Note: the PDK is modified. The flow below ran on ASAP7 with modified .lib files, in which the cells' delays, pin capacitances and power were randomly rescaled. The results are therefore not those of the original ASAP7. The other PDK files (.lef, .gds, wire RC) are unchanged.

--- config.mk ---
export PLATFORM = asap7
export DESIGN_NAME = trap_ctrl
export DESIGN_NICKNAME = d
export VERILOG_FILES = /design/src/rtl/trap_ctrl.sv
export SDC_FILE = /design/constraint.sdc
export NUM_CORES = 1
export LEC_CHECK = 0
export BUFFER_PORTS_ARGS = -buffer_cell BUFx2_ASAP7_75t_R
export CAP_MARGIN = 10
export CORE_MARGIN = 1.2
export CORE_UTILIZATION = 40
export CORNER = TC
export CTS_BUF_LIST = BUFx8_ASAP7_75t_R
export DETAILED_ROUTE_END_ITERATION = 7
export GPL_TIMING_DRIVEN = 1
export PLACE_DENSITY = 0.7
export SYNTH_ARGS = -nofsm -noshare
export SYNTH_HDL_FRONTEND = slang
export SYNTH_SLANG_ARGS = --single-unit
export TC_NLDM_LIB_FILES = /design/modified/asap7sc7p5t_AO_RVT_TT_nldm_211120.lib /design/modified/asap7sc7p5t_INVBUF_RVT_TT_nldm_220122.lib /design/modified/asap7sc7p5t_OA_RVT_TT_nldm_211120.lib /design/modified/asap7sc7p5t_SIMPLE_RVT_TT_nldm_211120.lib /design/modified/asap7sc7p5t_SEQ_RVT_TT_nldm_220123.lib
--- constraint.sdc ---
# times in ps, capacitances in fF
create_clock -name clk -period 725 [get_ports clk]
set_input_delay 108.75 -clock clk [delete_from_list [all_inputs] [get_ports clk]]
set_output_delay 108.75 -clock clk [all_outputs]
set_load 5 [all_outputs]
--- src/rtl/trap_ctrl.sv ---
// Trap sequencer: arbitrates exceptions, interrupts and MRET into a single CSR trigger,
// then flushes the pipeline and holds it stalled until fetch takes the redirect.
module trap_ctrl #(
  parameter bit          VECTORED_EN     = 1'b1,
  parameter logic [31:0] RESET_PC_UNUSED = 32'h0
) (
  input  logic        clk,
  input  logic        rst,
  input  logic        exc_valid,
  input  logic [5:0]  exc_flags,
  input  logic [31:0] exc_pc,
  input  logic [31:0] exc_tval,
  input  logic        mret_valid,
  input  logic [31:0] next_pc,
  input  logic        pipe_idle,
  input  logic        interrupt_pending,
  input  logic [31:0] mip,
  input  logic [31:0] mie,
  input  logic [31:0] mtvec,
  input  logic [31:0] mepc,
  output logic        exception_trigger,
  output logic [31:0] exception_pc,
  output logic [31:0] exception_code,
  output logic [31:0] exception_tval,
  output logic        interrupt_trigger,
  output logic [31:0] interrupt_pc,
  output logic [31:0] interrupt_code,
  output logic        mret_trigger,
  output logic        stall,
  output logic        flush,
  output logic        redirect_valid,
  output logic [31:0] redirect_pc,
  input  logic        redirect_ready
);

  typedef enum logic [1:0] {IDLE, DRAIN, COMMIT, REDIRECT} state_t;
  typedef enum logic [1:0] {KIND_EXC, KIND_IRQ, KIND_MRET} kind_t;

  state_t      state, state_nxt;
  kind_t       kind, kind_nxt;
  logic [31:0] lat_pc, lat_pc_nxt;
  logic [31:0] lat_tval, lat_tval_nxt;
  logic [31:0] lat_code, lat_code_nxt;
  logic [31:0] target, target_nxt;
  logic [4:0]  exc_cause;
  logic [4:0]  irq_cause;
  logic        irq_found;
  logic [31:0] tvec_base;
  logic        commit_live;
  logic        unused_bits;

  assign unused_bits = ^{mip, mie};
  assign tvec_base   = {mtvec[31:2], 2'b00};

  always_comb begin
    exc_cause = 5'd0;
    if (exc_flags[0])      exc_cause = 5'd0;
    else if (exc_flags[1]) exc_cause = 5'd2;
    else if (exc_flags[2]) exc_cause = 5'd11;
    else if (exc_flags[3]) exc_cause = 5'd3;
    else if (exc_flags[4]) exc_cause = 5'd4;
    else if (exc_flags[5]) exc_cause = 5'd6;
  end

  // Machine external beats software beats timer.
  always_comb begin
    irq_found = 1'b1;
    irq_cause = 5'd0;
    if (mip[11] && mie[11])    irq_cause = 5'd11;
    else if (mip[3] && mie[3]) irq_cause = 5'd3;
    else if (mip[7] && mie[7]) irq_cause = 5'd7;
    else                       irq_found = 1'b0;
  end

  always_ff @(posedge clk) begin
    if (rst) begin
      state    <= IDLE;
      kind     <= KIND_EXC;
      lat_pc   <= RESET_PC_UNUSED;
      lat_tval <= RESET_PC_UNUSED;
      lat_code <= 32'd0;
      target   <= RESET_PC_UNUSED;
    end else begin
      state    <= state_nxt;
      kind     <= kind_nxt;
      lat_pc   <= lat_pc_nxt;
      lat_tval <= lat_tval_nxt;
      lat_code <= lat_code_nxt;
      target   <= target_nxt;
    end
  end

  always_comb begin
    state_nxt    = state;
    kind_nxt     = kind;
    lat_pc_nxt   = lat_pc;
    lat_tval_nxt = lat_tval;
    lat_code_nxt = lat_code;
    target_nxt   = target;
    case (state)
      IDLE: begin
        if (exc_valid && (|exc_flags)) begin
          kind_nxt     = KIND_EXC;
          lat_pc_nxt   = exc_pc;
          lat_tval_nxt = exc_tval;
          lat_code_nxt = {27'd0, exc_cause};
          state_nxt    = COMMIT;
        end else if (mret_valid) begin
          kind_nxt  = KIND_MRET;
          state_nxt = COMMIT;
        end else if (interrupt_pending) begin
          state_nxt = DRAIN;
        end
      end
      DRAIN: begin
        if (!interrupt_pending) begin
          state_nxt = IDLE;
        end else if (pipe_idle) begin
          // A pending flag with nothing enabled is dropped and re-arbitrated from IDLE.
          if (irq_found) begin
            kind_nxt     = KIND_IRQ;
            lat_pc_nxt   = next_pc;
            lat_code_nxt = {1'b1, 26'd0, irq_cause};
            state_nxt    = COMMIT;
          end else begin
            state_nxt = IDLE;
          end
        end
      end
      COMMIT: begin
        state_nxt = REDIRECT;
        case (kind)
          KIND_MRET: target_nxt = mepc;
          KIND_IRQ: begin
            if (VECTORED_EN && (mtvec[1:0] == 2'b01))
              target_nxt = tvec_base + {25'd0, lat_code[4:0], 2'b00};
            else
              target_nxt = tvec_base;
          end
          default: target_nxt = tvec_base;
        endcase
      end
      REDIRECT: begin
        if (redirect_ready) state_nxt = IDLE;
      end
      default: state_nxt = IDLE;
    endcase
  end

  // Reset in the commit cycle suppresses the trigger rather than letting it leak out.
  assign commit_live       = (state == COMMIT) && !rst;
  assign exception_trigger = commit_live && (kind == KIND_EXC);
  assign interrupt_trigger = commit_live && (kind == KIND_IRQ);
  assign mret_trigger      = commit_live && (kind == KIND_MRET);
  assign flush             = commit_live;
  assign stall             = (state != IDLE);
  assign redirect_valid    = (state == REDIRECT);
  assign redirect_pc       = redirect_valid ? target : RESET_PC_UNUSED;

  assign exception_pc   = exception_trigger ? lat_pc   : RESET_PC_UNUSED;
  assign exception_tval = exception_trigger ? lat_tval : RESET_PC_UNUSED;
  assign exception_code = exception_trigger ? lat_code : 32'd0;
  assign interrupt_pc   = interrupt_trigger ? lat_pc   : RESET_PC_UNUSED;
  assign interrupt_code = interrupt_trigger ? lat_code : 32'd0;

endmodule
--- asap7_excerpts/config.mk ---
# Some lines of asap7/config.mk
# The design's config.mk overrides what is set with ?=.
export DONT_USE_CELLS          = *x1p*_ASAP7* *xp*_ASAP7*
export DONT_USE_CELLS          += SDF* ICG*
export IO_PLACER_H             ?= M4
export IO_PLACER_V             ?= M5
export MIN_ROUTING_LAYER       ?= M2
export MIN_CLK_ROUTING_LAYER   ?= M4
export MAX_ROUTING_LAYER       ?= M7
--- asap7_excerpts/tech.lef ---
# Some lines of asap7/lef/asap7_tech_1x_201209.lef
LAYER M1
  TYPE ROUTING ;
  DIRECTION VERTICAL ;
  PITCH 0.036 ;
  WIDTH 0.018 ;
END M1
LAYER M2
  TYPE ROUTING ;
  DIRECTION HORIZONTAL ;
  WIDTH 0.018 ;
  PITCH 0.045 0.036 ;
END M2
LAYER M3
  TYPE ROUTING ;
  DIRECTION VERTICAL ;
  PITCH 0.036 ;
  WIDTH 0.018 ;
END M3
LAYER M4
  TYPE ROUTING ;
  DIRECTION HORIZONTAL ;
  PITCH 0.048 ;
  WIDTH 0.024 ;
END M4
LAYER M5
  TYPE ROUTING ;
  DIRECTION VERTICAL ;
  PITCH 0.048 ;
  WIDTH 0.024 ;
END M5
LAYER M6
  TYPE ROUTING ;
  DIRECTION HORIZONTAL ;
  PITCH 0.064 ;
  WIDTH 0.032 ;
END M6
LAYER M7
  TYPE ROUTING ;
  DIRECTION VERTICAL ;
  PITCH 0.064 ;
  WIDTH 0.032 ;
  TYPE ROUTING ;
  DIRECTION VERTICAL ;
END M7
# Some lines of asap7/lef/asap7sc7p5t_28_R_1x_220121a.lef
SITE asap7sc7p5t
  CLASS CORE ;
  SIZE 0.054 BY 0.270 ;
END asap7sc7p5t
--- asap7_excerpts/setRC.tcl ---
# Some lines of asap7/setRC.tcl
# kohm/um and fF/um, for estimates until the routed wires are extracted.
set_layer_rc -layer M2 -resistance 4.62311E-02 -capacitance 1.84542E-01
set_layer_rc -layer M3 -resistance 3.63251E-02 -capacitance 1.53955E-01
set_layer_rc -layer M4 -resistance 2.03083E-02 -capacitance 1.89434E-01
set_layer_rc -layer M5 -resistance 1.93005E-02 -capacitance 1.71593E-01
set_layer_rc -layer M6 -resistance 1.18619E-02 -capacitance 1.76146E-01
set_layer_rc -layer M7 -resistance 1.25311E-02 -capacitance 1.47030E-01
set_wire_rc -signal -resistance 3.23151E-02 -capacitance 1.73323E-01
set_wire_rc -clock -resistance 5.13971E-02 -capacitance 1.44549E-01
--- asap7_excerpts/modified/cells.lib ---
/* modified .lib (not the original values) */
/* An excerpt, not the whole library; the values are the modified ones that the flow read. It holds,
   for a selection of cell families, the type with the most instances after synthesis of the first
   run. Some cells of the worst setup path after synthesis of the first run are included. Delay
   tables are given for some arcs of that path, cut to the rows and columns near its slews and
   loads. Further tables are examples, with their first few index points only. All files have the
   units and conditions of the first. Other cells, attributes and tables are omitted. */
/* /design/modified/asap7sc7p5t_AO_RVT_TT_nldm_211120.lib (modified) */
library (asap7sc7p5t_AO_RVT_TT_nldm_211120) {
  delay_model : table_lookup;
  capacitive_load_unit (1,ff);
  leakage_power_unit : "1pW";
  time_unit : "1ps";
  voltage_unit : "1V";
  input_threshold_pct_fall : 50;
  input_threshold_pct_rise : 50;
  nom_voltage : 0.7;
  output_threshold_pct_fall : 50;
  output_threshold_pct_rise : 50;
  slew_lower_threshold_pct_fall : 10;
  slew_lower_threshold_pct_rise : 10;
  slew_upper_threshold_pct_fall : 90;
  slew_upper_threshold_pct_rise : 90;
  lu_table_template (delay_template_7x7_x1) {
    variable_1 : input_net_transition;
    variable_2 : total_output_net_capacitance;
  }
  cell (AO21x1_ASAP7_75t_R) {
    area : 0.08748;
    leakage_power () {
      value : 183.213;
    }
    pin (Y) {
      direction : output;
      function : "(A1 * A2) + (B)";
      timing () {
        related_pin : "A1";
        timing_sense : positive_unate;
        timing_type : combinational;
        cell_rise (delay_template_7x7_x1) {
          index_1 ("5, 10, 20");
          index_2 ("0.72, 1.44, 2.88");
          values ( \
            "12.7897, 15.2999, 19.8614", \
            "13.6395, 16.1486, 20.7058", \
            "15.2005, 17.7123, 22.2788" \
          );
        }
      }
    }
    pin (A1) {
      direction : input;
      capacitance : 0.489302;
    }
    pin (A2) {
      direction : input;
      capacitance : 0.501618;
    }
    pin (B) {
      direction : input;
      capacitance : 0.502249;
    }
  }
}
/* /design/modified/asap7sc7p5t_INVBUF_RVT_TT_nldm_220122.lib (modified) */
library (asap7sc7p5t_INVBUF_RVT_TT_nldm_211120) {
  lu_table_template (delay_template_7x7_x1) {
    variable_1 : input_net_transition;
    variable_2 : total_output_net_capacitance;
  }
  cell (BUFx2_ASAP7_75t_R) {
    area : 0.0729;
    leakage_power () {
      value : 154.161;
    }
    pin (Y) {
      direction : output;
      function : "A";
      timing () {
        related_pin : "A";
        timing_sense : positive_unate;
        timing_type : combinational;
        cell_rise (delay_template_7x7_x1) {
          index_1 ("20, 40, 80, 160");
          index_2 ("11.52, 23.04");
          values ( \
            "43.9007, 67.2352", \
            "49.6504, 72.9251", \
            "57.3557, 80.6854", \
            "67.6676, 91.022" \
          );
        }
      }
    }
    pin (A) {
      direction : input;
      capacitance : 0.673192;
    }
  }
  cell (BUFx3_ASAP7_75t_R) {
    area : 0.08748;
    pin (Y) {
      direction : output;
      function : "A";
      timing () {
        related_pin : "A";
        timing_sense : positive_unate;
        timing_type : combinational;
        cell_rise (delay_template_7x7_x1) {
          index_1 ("5, 10, 20");
          index_2 ("5.76, 11.52, 23.04");
          values ( \
            "22.4036, 30.437, 46.117", \
            "24.1962, 32.2387, 47.9075", \
            "27.5002, 35.4564, 51.1309" \
          );
        }
        cell_fall (delay_template_7x7_x1) {
          index_1 ("5, 10, 20");
          index_2 ("5.76, 11.52");
          values ( \
            "23.0779, 29.8609", \
            "24.8101, 31.6161", \
            "28.5323, 35.1656" \
          );
        }
      }
    }
    pin (A) {
      direction : input;
      capacitance : 0.793283;
    }
  }
  cell (INVx1_ASAP7_75t_R) {
    area : 0.04374;
    leakage_power () {
      value : 92.0858;
    }
    pin (Y) {
      direction : output;
      function : "!A";
    }
    pin (A) {
      direction : input;
      capacitance : 0.725316;
    }
  }
  cell (INVx6_ASAP7_75t_R) {
    area : 0.11664;
    pin (Y) {
      direction : output;
      function : "!A";
      timing () {
        related_pin : "A";
        timing_sense : negative_unate;
        timing_type : combinational;
        cell_fall (delay_template_7x7_x1) {
          index_1 ("20, 40, 80");
          index_2 ("5.76, 11.52");
          values ( \
            "12.9861, 17.8264", \
            "17.1191, 23.6805", \
            "22.4458, 31.5662" \
          );
        }
      }
    }
    pin (A) {
      direction : input;
      capacitance : 4.07445;
    }
  }
}
/* /design/modified/asap7sc7p5t_OA_RVT_TT_nldm_211120.lib (modified) */
library (asap7sc7p5t_OA_RVT_TT_nldm_211120) {
  lu_table_template (delay_template_7x7_x1) {
    variable_1 : input_net_transition;
    variable_2 : total_output_net_capacitance;
  }
  power_lut_template (power_template_7x7_x1) {
    variable_1 : input_transition_time;
    variable_2 : total_output_net_capacitance;
  }
  cell (OA211x2_ASAP7_75t_R) {
    area : 0.11664;
    leakage_power () {
      value : 198.058;
    }
    pin (Y) {
      direction : output;
      function : "(A1 * B * C) + (A2 * B * C)";
      timing () {
        related_pin : "A1";
        timing_sense : positive_unate;
        timing_type : combinational;
        cell_rise (delay_template_7x7_x1) {
          index_1 ("5, 10, 20");
          index_2 ("1.44, 2.88");
          values ( \
            "28.6541, 33.2143", \
            "30.1888, 34.7547", \
            "33.56, 38.1094" \
          );
        }
      }
      internal_power () {
        related_pin : "C";
        when : "(!A1 * A2 * B)";
        rise_power (power_template_7x7_x1) {
          index_1 ("5, 10");
          index_2 ("1.44, 2.88");
          values ( \
            "0.187925, 0.194097", \
            "0.185956, 0.192268" \
          );
        }
      }
    }
    pin (A1) {
      direction : input;
      capacitance : 0.527139;
    }
    pin (A2) {
      direction : input;
      capacitance : 0.558261;
    }
    pin (B) {
      direction : input;
      capacitance : 0.425317;
    }
    pin (C) {
      direction : input;
      capacitance : 0.43681;
    }
  }
}
/* /design/modified/asap7sc7p5t_SIMPLE_RVT_TT_nldm_211120.lib (modified) */
library (asap7sc7p5t_SIMPLE_RVT_TT_nldm_211120) {
  lu_table_template (delay_template_7x7_x1) {
    variable_1 : input_net_transition;
    variable_2 : total_output_net_capacitance;
  }
  power_lut_template (power_template_7x7_x1) {
    variable_1 : input_transition_time;
    variable_2 : total_output_net_capacitance;
  }
  cell (AND3x1_ASAP7_75t_R) {
    area : 0.08748;
    leakage_power () {
      value : 153.155;
    }
    pin (Y) {
      direction : output;
      function : "(A * B * C)";
      timing () {
        related_pin : "C";
        timing_sense : positive_unate;
        timing_type : combinational;
        cell_fall (delay_template_7x7_x1) {
          index_1 ("5, 10, 20, 40");
          index_2 ("0.72, 1.44");
          values ( \
            "13.2429, 15.5927", \
            "14.842, 17.1836", \
            "17.8281, 20.1629", \
            "22.6005, 25.0341" \
          );
        }
      }
    }
    pin (A) {
      direction : input;
      capacitance : 0.57796;
    }
    pin (B) {
      direction : input;
      capacitance : 0.541955;
    }
    pin (C) {
      direction : input;
      capacitance : 0.541244;
    }
  }
  cell (FAx1_ASAP7_75t_R) {
    area : 0.20412;
    leakage_power () {
      value : 322.527;
    }
    pin (CON) {
      direction : output;
      function : "(!A * !B) + (!A * !CI) + (!B * !CI)";
      timing () {
        related_pin : "A";
        timing_sense : negative_unate;
        timing_type : combinational;
        cell_rise (delay_template_7x7_x1) {
          index_1 ("5, 10");
          index_2 ("0.72, 1.44");
          values ( \
            "19.235, 24.8775", \
            "20.8372, 26.5336" \
          );
        }
      }
    }
    pin (SN) {
      direction : output;
      function : "(A * B * !CI) + (A * !B * CI) + (!A * B * CI) + (!A * !B * !CI)";
    }
    pin (A) {
      direction : input;
      capacitance : 2.11927;
    }
    pin (B) {
      direction : input;
      capacitance : 2.31618;
    }
    pin (CI) {
      direction : input;
      capacitance : 1.73357;
    }
  }
  cell (NAND2x1_ASAP7_75t_R) {
    area : 0.08748;
    leakage_power () {
      value : 105.833;
    }
    pin (Y) {
      direction : output;
      function : "(!A) + (!B)";
      timing () {
        related_pin : "A";
        timing_sense : negative_unate;
        timing_type : combinational;
        cell_rise (delay_template_7x7_x1) {
          index_1 ("20, 40");
          index_2 ("2.88, 5.76");
          values ( \
            "26.5551, 38.9422", \
            "34.7168, 47.2193" \
          );
        }
      }
    }
    pin (A) {
      direction : input;
      capacitance : 0.891165;
    }
    pin (B) {
      direction : input;
      capacitance : 0.891298;
    }
  }
  cell (NOR2x1_ASAP7_75t_R) {
    area : 0.08748;
    leakage_power () {
      value : 169.049;
    }
    pin (Y) {
      direction : output;
      function : "(!A * !B)";
      timing () {
        related_pin : "B";
        timing_sense : negative_unate;
        timing_type : combinational;
        cell_fall (delay_template_7x7_x1) {
          index_1 ("20, 40, 80, 160");
          index_2 ("1.44, 2.88, 5.76");
          values ( \
            "9.93885, 13.3109, 19.6303", \
            "13.1148, 17.5569, 24.3838", \
            "17.3935, 23.5199, 32.6307", \
            "23.3504, 31.6854, 44.2806" \
          );
        }
      }
      internal_power () {
        related_pin : "B";
        rise_power (power_template_7x7_x1) {
          index_1 ("5, 10");
          index_2 ("0.72, 1.44, 2.88");
          values ( \
            "0.355806, 0.36278, 0.36779", \
            "0.344526, 0.355256, 0.358232" \
          );
        }
      }
    }
    pin (A) {
      direction : input;
      capacitance : 1.21165;
    }
    pin (B) {
      direction : input;
      capacitance : 1.23079;
    }
  }
  cell (OR3x1_ASAP7_75t_R) {
    area : 0.08748;
    leakage_power () {
      value : 100.762;
    }
    pin (Y) {
      direction : output;
      function : "(A) + (B) + (C)";
      timing () {
        related_pin : "A";
        timing_sense : positive_unate;
        timing_type : combinational;
        cell_rise (delay_template_7x7_x1) {
          index_1 ("5, 10");
          index_2 ("0.72, 1.44");
          values ( \
            "11.5751, 14.2375", \
            "13.0329, 15.6904" \
          );
        }
      }
    }
    pin (A) {
      direction : input;
      capacitance : 0.508698;
    }
    pin (B) {
      direction : input;
      capacitance : 0.475633;
    }
    pin (C) {
      direction : input;
      capacitance : 0.475879;
    }
  }
  cell (TIELOx1_ASAP7_75t_R) {
    area : 0.04374;
    leakage_power () {
      value : 1.6887;
    }
    pin (L) {
      direction : output;
      function : "0";
    }
  }
  cell (XNOR2x2_ASAP7_75t_R) {
    area : 0.16038;
    leakage_power () {
      value : 402.113;
    }
    pin (Y) {
      direction : output;
      function : "(A * B) + (!A * !B)";
      timing () {
        related_pin : "A";
        timing_sense : positive_unate;
        timing_type : combinational;
        when : "B";
        cell_rise (delay_template_7x7_x1) {
          index_1 ("5, 10");
          index_2 ("1.44, 2.88, 5.76");
          values ( \
            "16.0878, 18.8028, 23.4654", \
            "16.936, 19.6507, 24.3142" \
          );
        }
      }
    }
    pin (A) {
      direction : input;
      capacitance : 1.245;
    }
    pin (B) {
      direction : input;
      capacitance : 1.20365;
    }
  }
}
/* /design/modified/asap7sc7p5t_SEQ_RVT_TT_nldm_220123.lib (modified) */
library (asap7sc7p5t_SEQ_RVT_TT_nldm_220123) {
  lu_table_template (delay_template_7x7) {
    variable_1 : input_net_transition;
    variable_2 : total_output_net_capacitance;
  }
  power_lut_template (passive_power_template_7x1) {
    variable_1 : input_transition_time;
  }
  cell (DFFHQNx1_ASAP7_75t_R) {
    area : 0.2916;
    leakage_power () {
      value : 402.04;
    }
    pin (QN) {
      direction : output;
      function : "IQN";
      timing () {
        related_pin : "CLK";
        timing_sense : non_unate;
        timing_type : rising_edge;
        cell_rise (delay_template_7x7) {
          index_1 ("5, 10");
          index_2 ("0.72, 1.44");
          values ( \
            "42.6659, 47.1002", \
            "44.2363, 48.6756" \
          );
        }
      }
    }
    pin (CLK) {
      direction : input;
      capacitance : 0.541199;
      internal_power () {
        when : "(!D * !QN)";
        fall_power (passive_power_template_7x1) {
          index_1 ("5, 10");
          values ( \
            "0.700081, 0.695894" \
          );
        }
      }
    }
    pin (D) {
      direction : input;
      capacitance : 0.637057;
    }
    ff (IQN,IQNN) {
      clocked_on : "CLK";
      next_state : "!D";
    }
  }
}
(results with the modified .lib)
Cells and area after synthesis of the first run, for the excerpt's cell types --
Cells by type:
- NOR2x1 | count 142, area of all instances 12.422 um^2
- BUFx2 | count 117, area of all instances 8.529 um^2
- DFFHQNx1 | count 105, area of all instances 30.618 um^2
- NAND2x1 | count 95, area of all instances 8.311 um^2
- OA211x2 | count 86, area of all instances 10.031 um^2
- AO21x1 | count 73, area of all instances 6.386 um^2
- AND3x1 | count 64, area of all instances 5.599 um^2
- INVx1 | count 46, area of all instances 2.012 um^2
- OR3x1 | count 12, area of all instances 1.050 um^2
- BUFx3 | count 11, area of all instances 0.962 um^2
- XNOR2x2 | count 10, area of all instances 1.604 um^2
- FAx1 | count 1, area of all instances 0.204 um^2
- INVx6 | count 1, area of all instances 0.117 um^2
- TIELOx1 | count 1, area of all instances 0.044 um^2
- other types (31) | count 211, area of all instances 25.515 um^2
- all cells | count 975, area of all instances 113.403 um^2

Slew, load and delay along the worst setup path after synthesis of the first run --
No wires, ideal clock.
Start of the path: kind input -> output, arrival at the input port 108.8 ps
Arcs:
- BUFx3 | pins A->Y, edges rise->rise, input transition 0.0 ps, fanout 10, output load 11.16 fF, arc delay 28.1 ps, output arrival 136.9 ps
- INVx6 | pins A->Y, edges rise->fall, input transition 37.3 ps, fanout 10, output load 6.34 fF, arc delay 17.2 ps, output arrival 154.1 ps
- AND3x1 | pins C->Y, edges fall->fall, input transition 18.8 ps, fanout 1, output load 0.79 fF, arc delay 17.7 ps, output arrival 171.8 ps
- BUFx3 | pins A->Y, edges fall->fall, input transition 8.6 ps, fanout 8, output load 9.04 fF, arc delay 28.2 ps, output arrival 200.0 ps
- NAND2x1 | pins A->Y, edges fall->rise, input transition 25.1 ps, fanout 6, output load 5.45 fF, arc delay 39.7 ps, output arrival 239.7 ps
- BUFx2 | pins A->Y, edges rise->rise, input transition 60.0 ps, fanout 10, output load 12.31 fF, arc delay 55.1 ps, output arrival 294.8 ps
- NOR2x1 | pins B->Y, edges rise->fall, input transition 58.9 ps, fanout 1, output load 5.00 fF, arc delay 26.2 ps, output arrival 321.0 ps
End of the path: arrival time 321.0 ps, required time 616.2 ps, path slack 295.3 ps

(results with the modified .lib)
==> results.cfg, run 1 <==
[clock_tree]
cts.hold.buffers_added = 0
cts_root_buffer = BUFx8
path_clk_slew_ps = 23
cts_htree_levels = 3
cts_post_setup_buffers_inserted = 0
max-clock-path-buffers = 2
tritoncts = done
cts_resized = 0
number_of_buffers_added_by_the_clock_tree_synthesis_step = 9
clock_sink_count = 105
worst_skew_late_latency_ps = 62

[placement]
gp_congestion = 0.565
placed_cells = 1351
place.detailed.hpwl_mm = 2.42
instance_area_after_placement_um2 = 133
place.port_buffers = 322

[routing]
drt_iter0_markers = 222
detail_route.first_pass.iterations = 4
postRouteAntennaNets = 0
via_count = 10029
wire_per_inst_um = 2.39
vias_per_cell = 7.34
drc_errors = 0
wirelength_mm = 3.26

[sta]
timing.setup.tns_ps = 0
relSlewSlack_pct = 22.1
skew_ps = 4.70
final-hold-violation-count = 0
finalCritPeriodShare_pct = 82.0
maxClockFrequency_mhz = 1680
period_needed_ps = 594
setup_repair_after_global_routing_missed_its_margin = false
setup_violations = 0
final_max_slew_viol_count = 0
tightestPinTransition_ps = 249
timing.hold.ws_ps = 52.9

[die]
die_height_um = 19.2
design.die.area_um2 = 370
placeableCoreArea_um2 = 277
starting_density_of_the_core_pct = 41.0
ioPinCount = 435
die-width_um = 19.2
std_cell_rows = 61

[yosys]
most_frequent_cells_after_synthesis = NOR2x1 (142), BUFx2 (117), DFFHQNx1 (105)
ys_top_cells_by_area = DFFHQNx1 (27%), NOR2x1 (11%), OA211x2 (8.8%)
synth_top_area_cell = DFFHQNx1
postSynthCellCount = 975
ys_seq_area_share_pct = 27.0
synth-warning-count = 1
netlist_area_um2 = 113
ys_types = 45
yosys.cell_count.top_type = NOR2x1
yosys_most_used_dff = DFFHQNx1
asyncSetResetFlopFracSynth_pct = 0
synth_top_area_share_pct = 27.0
synth_area_per_cell_um2 = 0.116
synth.ff_latch_count = 105

[flow_run]
drv_cap = 0

[grt]
globalRoute.totalOverflow = 0
grt_usage_pct = 10.1
grt_first_pass_wirelength_mm = 4.78
grt_start_max_net_pins = 82
first_global_vias = 9158

[power]
p_leak_nw = 165
power.clock.fraction_pct = 22.5
power.switching_fraction_pct = 32.0
power_switching_uw = 187
sequentialPowerShare_pct = 46.0
power_frac_comb_pct = 31.5
power.ir.vdd_worst_mv = 1.12
power.density_mw_per_mm2 = 4290
power_report.internal_total_uw = 397
totalPowerFinal_uw = 583

[layout]
n_antenna_cell = 0
layout.filler_cells = 1532
stdcell_area_um2 = 136
fin_nets = 1478
layoutNonFillerInstCount = 1367
flow.area_growth_from_synthesis_pct = 19.8
drive_gt1_share_pct = 43.8

[worst_hold_path]
holdCritPathClass = register to register

[critical_path]
cp_data_arrival_time_ps = 486
buffers_inverters_on_critical_path = 6
startpoint_type = register
crit_fanout = 58
critPathMaxStageDelay_ps = 71
required_ps = 616
criticalPathCategory = register to primary output
cpLargestDelayFamily = buffers and inverters
worstPathCellList = BUFx3 > INVx1 > NAND2x1 > BUFx3 > OR4x1 > BUFx6f > INVx1 > BUFx2
critical-path-slowest-cell = BUFx3
end_kind = primary output

[outcome]
status = complete, no violations
final timing paths:
path,start,endpoint,slack [ps],depth (start not counted)
setup reg to reg,state[0],lat_pc[27],317,6
hold reg to reg,target[4],target[4],53,1
hold / removal,target[4],target[4],53,1
setup / recovery,state[1],exception_trigger,131,8
layout by cell type (no fill, tap or decap), types with 39 or more instances in the layout:
master,synthesis,routed
INVx1,46,47
AND2x2,39,39
TIELOx1,1,54
NOR2x1,142,142
OA211x2,86,86
AND3x1,64,64
DFFHQNx1,105,105
BUFx2,117,322
AO21x1,73,73
NAND2x1,95,95
power groups by stage:
stage | combinational [mW] | clock (mW) | sequential [mW]
3_5_place_dp | 0.183 | 0 | 0.277
3_3_place_gp | 0.182 | 0 | 0.277
4_1_cts | 0.183 | 0.133 | 0.269
6_report | 0.184 | 0.131 | 0.268
5_1_grt | 0.192 | 0.138 | 0.270
2_1_floorplan | 0.159 | 0 | 0.275
layer usage:
metal / vias to the layer above / routed length [um] / global-route usage (%) / part of all wire (%)
M1: 3827 / - / - / -
M2: 5169 / 1220 / 23.1 / 37
M3: 784 / 1330 / 17.6 / 41
M4: 241 / 396 / 4.02 / 12
M5: 4 / 313 / 5.66 / 9.6
M6: 4 / 0 / 0 / 0
M7: - / 0 / 0 / 0
metrics by stage:
| stage | worst slack (ps) | util, % |
|---|---|---|
| after detailed placement | 202 | 48.2 |
| after global routing | 112 | 49.1 |
| after CTS | 135 | 49.1 |
| after floorplan | 295 | - |
| after global placement | 202 | 48.2 |
| final | 131 | 49.1 |
final cells by class:
type / count / area, um^2 / area share (%)
well taps: 122 / 3.56 / 2.62
tie cells: 54 / 2.36 / 1.74
inverters: 48 / 2.22 / 1.63
clock inverters: 7 / 0.889 / 0.655
repair buffers: 334 / 24.7 / 18.2
clock buffers: 9 / 1.57 / 1.16
flip-flops and latches: 105 / 30.6 / 22.5
multi-input cells: 688 / 70.0 / 51.5
registers in the layout (all words and copies together), names as in the netlist:
signal / count
lat_tval: 32
lat_code: 5
lat_pc: 32
kind: 2
state: 2
target: 32
cells by family (layout without fill, tap and decap cells):
| logic type | count (synthesis) | after routing | synth area share [%] |
|---|---|---|---|
| flip-flops | 105 | 105 | 27.0 |
| adder cells (fa/ha/maj) | 2 | 2 | 0.296 |
| AND/OR/NAND/NOR | 407 | 407 | 32.8 |
| other | 1 | 54 | 0.0386 |
| buffers and inverters | 181 | 398 | 11.3 |
| AO/OA/AOI/OAI | 266 | 266 | 26.7 |
| XOR/XNOR | 13 | 13 | 1.84 |
Note: power is estimated with default switching activity, not from simulation.
==> run 2: changes to the inputs <==
--- a/config.mk
+++ b/config.mk
@@ -5,6 +5,7 @@
 export SDC_FILE = /design/constraint.sdc
 export NUM_CORES = 1
 export LEC_CHECK = 0
+export ABC_AREA = 1
 export BUFFER_PORTS_ARGS = -buffer_cell BUFx2_ASAP7_75t_R
 export CAP_MARGIN = 10
 export CORE_MARGIN = 1.2
@@ -13,7 +14,7 @@
 export CTS_BUF_LIST = BUFx8_ASAP7_75t_R
 export DETAILED_ROUTE_END_ITERATION = 7
 export GPL_TIMING_DRIVEN = 1
-export PLACE_DENSITY = 0.7
+export PLACE_DENSITY = 0.72
 export SYNTH_ARGS = -nofsm -noshare
 export SYNTH_HDL_FRONTEND = slang
 export SYNTH_SLANG_ARGS = --single-unit
==> constraint.sdc (replaced) <==
# times in ps, capacitances in fF
create_clock -name clk -period 540 [get_ports clk]
set_input_delay 81 -clock clk [delete_from_list [all_inputs] [get_ports clk]]
set_output_delay 81 -clock clk [all_outputs]
set_load 5 [all_outputs]
(results with the modified .lib)
==> run 2 against run 1 <==
Sequential power up 50%; worst hold slack lost 14 ps; power grew 70%; clock power is 40% higher; synthesized cell count up 5.1%; largest cell class unchanged; via count decreased by 3.9%; synthesized area increased by 0.44%.
==> results.cfg, run 2 <==
[critical_path]
startpoint = state[0]
cp_data_arrival_time_ps = 376
required_ps = 459
startpoint_type = register
critical-path-slowest-cell = DFFHQNx1
reg2regPathDepth = 8
regToRegStartpoint = state[0]
most_repeated_library_cell_on_the_critical_path = NOR2x1
crit_fanout = 34
criticalPathCategory = register to primary output
end_kind = primary output
r2r_setup_slack_ps = 132
worstPathCellList = INVx4 > NOR2x1 > AND2x2 > AND3x1 > INVx2 > BUFx6f > NOR2x1 > BUFx2
critical_path.reg2reg.endpoint = target[7]
critPathMaxStageDelay_ps = 66

[routing]
via_count = 9641
postRouteAntennaNets = 0
vias_per_cell = 6.76
detail_route.first_pass.iterations = 4
wire_per_inst_um = 2.23
drc_errors = 0
drt_iter0_markers = 199
wirelength_mm = 3.18

[die]
design.die.area_um2 = 371
placeableCoreArea_um2 = 277
die-width_um = 19.3
die_height_um = 19.3
starting_density_of_the_core_pct = 41.2
std_cell_rows = 61
ioPinCount = 435

[yosys]
most_frequent_cells_after_synthesis = INVx1 (135), BUFx2 (109), OA21x2 (107)
asyncSetResetFlopFracSynth_pct = 0
synth_area_per_cell_um2 = 0.111
yosys_most_used_dff = DFFHQNx1
ys_top_cells_by_area = DFFHQNx1 (27%), OA21x2 (9.6%), BUFx2 (7.0%)
ys_seq_area_share_pct = 26.9
synth_top_area_share_pct = 26.9
synth.ff_latch_count = 105
postSynthCellCount = 1025
netlist_area_um2 = 114
ys_types = 33
yosys.cell_count.top_type = INVx1
synth_top_area_cell = DFFHQNx1
synth-warning-count = 1

[layout]
layoutNonFillerInstCount = 1427
flow.area_growth_from_synthesis_pct = 20.6
mostFrequentLayoutCell = BUFx2
drive_gt1_share_pct = 46.3
leading_cell_types_in_the_layout_fill_and_taps_excluded = BUFx2 (322), INVx1 (134), OA21x2 (107)
fin_nets = 1538
final_core_util_pct = 49.6
n_antenna_cell = 0
top_regs = lat_pc: 32 flops, lat_tval: 32 flops, target: 32 flops

[sta]
final_max_slew_viol_count = 0
maxClockFrequency_mhz = 2190
final-hold-violation-count = 0
period_needed_ps = 457
tightestPinTransition_ps = 220
timing.setup.tns_ps = 0
setup_violations = 0
setup_repair_after_global_routing_missed_its_margin = false
finalCritPeriodShare_pct = 84.7
skew_ps = 5.84
relSlewSlack_pct = 31.2

[power]
power_report.internal_total_uw = 642
power_frac_comb_pct = 40.9
power.clock.fraction_pct = 18.5
p_leak_nw = 176
power_switching_uw = 348
power.density_mw_per_mm2 = 7210
power.switching_fraction_pct = 35.2
power.ir.vdd_worst_mv = 2.35
sequentialPowerShare_pct = 40.6
totalPowerFinal_uw = 990

[clock_tree]
worst_skew_late_latency_ps = 62
cts_root_buffer = BUFx8
cts_htree_levels = 3
clock_sink_count = 105
tritoncts = done
cts_post_setup_buffers_inserted = 0
number_of_buffers_added_by_the_clock_tree_synthesis_step = 9
cts.hold.buffers_added = 0
cts_resized = 0
path_clk_slew_ps = 25
max-clock-path-buffers = 2

[outcome]
status = complete, no violations

[placement]
place.port_buffers = 322
place.detailed.hpwl_mm = 2.43
placed_cells = 1411
gp_congestion = 0.572

[grt]
grt_first_pass_wirelength_mm = 4.71
globalRoute.totalOverflow = 0
grt_start_max_net_pins = 101
first_global_vias = 9125
grt_usage_pct = 9.98

[worst_hold_path]
holdCritPathClass = input port to register
hold_end = target[16]
min_delay_path_depth = 3
holdCritStartpoint = mepc[16]

[flow_run]
drv_cap = 0
[run 2: layout make-up]
class | instances | area [um^2]
tie | 54 | 2.36
clock buffer | 9 | 1.57
clock inverter | 7 | 0.933
inverter | 137 | 6.09
tap | 122 | 3.56
timing repair buffer | 333 | 24.6
fill | 1534 | 139
sequential | 105 | 30.6
multi-input combinational | 660 | 67.6
[run 2: stage by stage]
stage | hold WS [ps] | area, um^2 | setup slack (ps)
2_1_floorplan | 48.3 | 116 | 188
3_3_place_gp | 50.1 | 135 | 136
3_5_place_dp | 50.2 | 135 | 135
4_1_cts | 36.0 | 137 | 73.9
5_1_grt | 36.7 | 137 | 62.9
6_report | 38.5 | 137 | 82.9
[run 2: worst max-delay path by stage]
stage          slack (ps)            endpoint
2_1_floorplan         188  exception_tval[10]
3_3_place_gp          136  exception_tval[11]
3_5_place_dp          135          target[12]
4_1_cts                74   exception_tval[6]
5_1_grt                63  exception_tval[11]
6_report               83   exception_tval[6]
[run 2: worst max-delay path, delay by kind of cell (launching register included)]
family	cells	cell delay, ps
buffers and inverters	4	167
AND/OR/NAND/NOR	4	72
flip-flops	1	66
[run 2: per-layer routing]
metal / global-route usage [%] / routed length, um
M7: 0 / 0
M6: 0 / 0
M5: 5.25 / 280
M4: 6.02 / 469
M3: 17.8 / 1330
M2: 20.6 / 1100
[run 2: cells by family (layout without fill, tap and decap cells)]
| family | after synthesis | in the layout | synth area share [%] |
|---|---|---|---|
| other | 1 | 54 | 0.0384 |
| XOR/XNOR | 20 | 20 | 2.82 |
| flip-flops | 105 | 105 | 26.9 |
| AND/OR/NAND/NOR | 363 | 363 | 29.2 |
| buffers and inverters | 259 | 486 | 13.7 |
| AO/OA/AOI/OAI | 276 | 276 | 27.2 |
| adder cells (fa/ha/maj) | 1 | 1 | 0.179 |
[run 2: power by group through the flow]
stage	clock (mW)	combinational, mW	sequential (mW)
final	0.183	0.405	0.402
after global routing	0.192	0.424	0.405
after CTS	0.186	0.406	0.402
after detailed placement	0	0.404	0.415
after global placement	0	0.402	0.415
after floorplan	0	0.364	0.411
==> run 3: changes to the inputs <==
==> constraint.sdc (replaced) <==
# times in ps, capacitances in fF
create_clock -name clk -period 390 [get_ports clk]
set_input_delay 58.5 -clock clk [delete_from_list [all_inputs] [get_ports clk]]
set_output_delay 58.5 -clock clk [all_outputs]
set_load 5 [all_outputs]
(results with the modified .lib)
==> run 3 against run 2 <==
Critical path type unchanged; clock power up 38%; utilization up 0.34 points; sequential share of layout area down 0.15 points; clock skew down 1.8 ps; wire length unchanged; critical endpoint is now exception_tval[5]; worst setup slack worse by 76 ps; sequential power up 38%; largest power group unchanged.
==> results.cfg, run 3 (synthesis gave the netlist of run 2 again) <==
[power]
power.ir.vdd_worst_mv = 2.38
totalPowerFinal_mw = 1.38
sequentialPowerShare_pct = 40.3
p_leak_nw = 178
power_report.internal_total_uw = 894
power.switching_fraction_pct = 35.2
power.density_mw_per_mm2 = 9970
power.clock.fraction_pct = 18.3
power_frac_comb_pct = 41.4
power_switching_uw = 485

[routing]
drc_errors = 0
postRouteAntennaNets = 0
drt_iter0_markers = 216
detail_route.first_pass.iterations = 4
wirelength_mm = 3.18
via_count = 9714
vias_per_cell = 6.78
wire_per_inst_um = 2.22

[layout]
flow.area_growth_from_synthesis_pct = 21.4
top_regs = lat_pc: 32 flops, lat_tval: 32 flops, target: 32 flops
fin_nets = 1545
final_core_util_pct = 50.0
layout.filler_cells = 1532
stdcell_area_um2 = 138
multi_input_comb_area_um2 = 67.6
drive_gt1_share_pct = 46.6
n_antenna_cell = 0
layout.area.seq_um2 = 30.6
mostFrequentLayoutCell = BUFx2
leading_cell_types_in_the_layout_fill_and_taps_excluded = BUFx2 (322), INVx1 (133), OA21x2 (107)
layoutNonFillerInstCount = 1433

[worst_hold_path]
holdCritPathClass = input port to register

[die]
die_height_um = 19.3
std_cell_rows = 61
design.die.area_um2 = 371
ioPinCount = 435
die-width_um = 19.3
starting_density_of_the_core_pct = 41.2
placeableCoreArea_um2 = 277

[sta]
setup_violations = 0
timing.hold.ws_ps = 14.2
skew_ps = 4.08
final-hold-violation-count = 0
setup_repair_after_global_routing_missed_its_margin = true
period_needed_ps = 383
maxClockFrequency_mhz = 2610
worst_setup_margin_ps = 6.56
relSlewSlack_pct = 49.1
finalCritPeriodShare_pct = 98.3
tightestPinTransition_ps = 163
timing.setup.tns_ps = 0
final_max_slew_viol_count = 0

[critical_path]
end_kind = primary output
crit_fanout = 32
required_ps = 332
startpoint_type = register
cp_data_arrival_time_ps = 325
criticalPathCategory = register to primary output

[clock_tree]
worst_skew_late_latency_ps = 61
max-clock-path-buffers = 2
tritoncts = done
cts_htree_levels = 3
number_of_buffers_added_by_the_clock_tree_synthesis_step = 9
clock_sink_count = 105
cts_root_buffer = BUFx8
cts_post_setup_buffers_inserted = 0
path_clk_slew_ps = 26

[grt]
grt_use_m4_pct = 5.50
first_global_vias = 9252
globalRoute.totalOverflow = 0
grt_start_max_net_pins = 101
grt_util_m2_pct = 21.4
gr-max-usage-layer = M2
grt_usage_pct = 10.1
grtUsagem3_pct = 17.7
grt_first_pass_wirelength_mm = 4.76

[placement]
placed_cells = 1418
place.port_buffers = 322
place.detailed.hpwl_mm = 2.45
gp_congestion = 0.565
pre_cts_slack_ps = 47.3
instance_area_after_placement_um2 = 136

[outcome]
status = complete, no violations

[flow_run]
drv_cap = 0
==> run 3: what timing repair did <==
action	CTS	global route
endpoints found under the hold margin	0	0
hold buffers	0	0
setup endpoints to repair	0	36
gates resized for setup	0	4
==> run 3: path summary, 6_finish.rpt <==
kind / depth (start not counted) / end / from / slack [ps]
setup / recovery: 8 / exception_tval[5] / state[0] / 7
hold / removal: 3 / target[16] / mepc[16] / 14
setup reg to reg: 7 / target[12] / lat_code[1] / 62
hold reg to reg: 1 / target[9] / target[9] / 50
==> run 3: routing by layer <==
metal,wire length (um),up-vias
M1,-,3828
M2,1130,5005
M3,1330,658
M4,432,215
M5,280,6
M6,0,2
M7,4,-
==> run 3: critical path, stage by stage, from the launching register on <==
cell	delay [ps]
DFFHQNx1	67
INVx4	18
NOR2x1	13
AND2x2	21
AND3x1	30
INVx2	13
BUFx6f	31
NOR2x1	14
BUFx2	30
==> run 3: final cells by class <==
cell class                 instances  area share (%)
tie                               54            1.71
sequential                       105            22.1
inverter                         137            4.41
tap                              122            2.57
multi-input combinational        660            48.9
clock inverter                     6           0.654
clock buffer                       9            1.14
timing repair buffer             340            18.5
==> run 3: power groups by stage <==
stage | Combinational, mW | Clock, mW | Sequential [mW]
5_1_grt | 0.599 | 0.265 | 0.559
6_report | 0.571 | 0.253 | 0.555
4_1_cts | 0.572 | 0.256 | 0.556
3_3_place_gp | 0.567 | 0 | 0.573
2_1_floorplan | 0.504 | 0 | 0.569
3_5_place_dp | 0.570 | 0 | 0.573
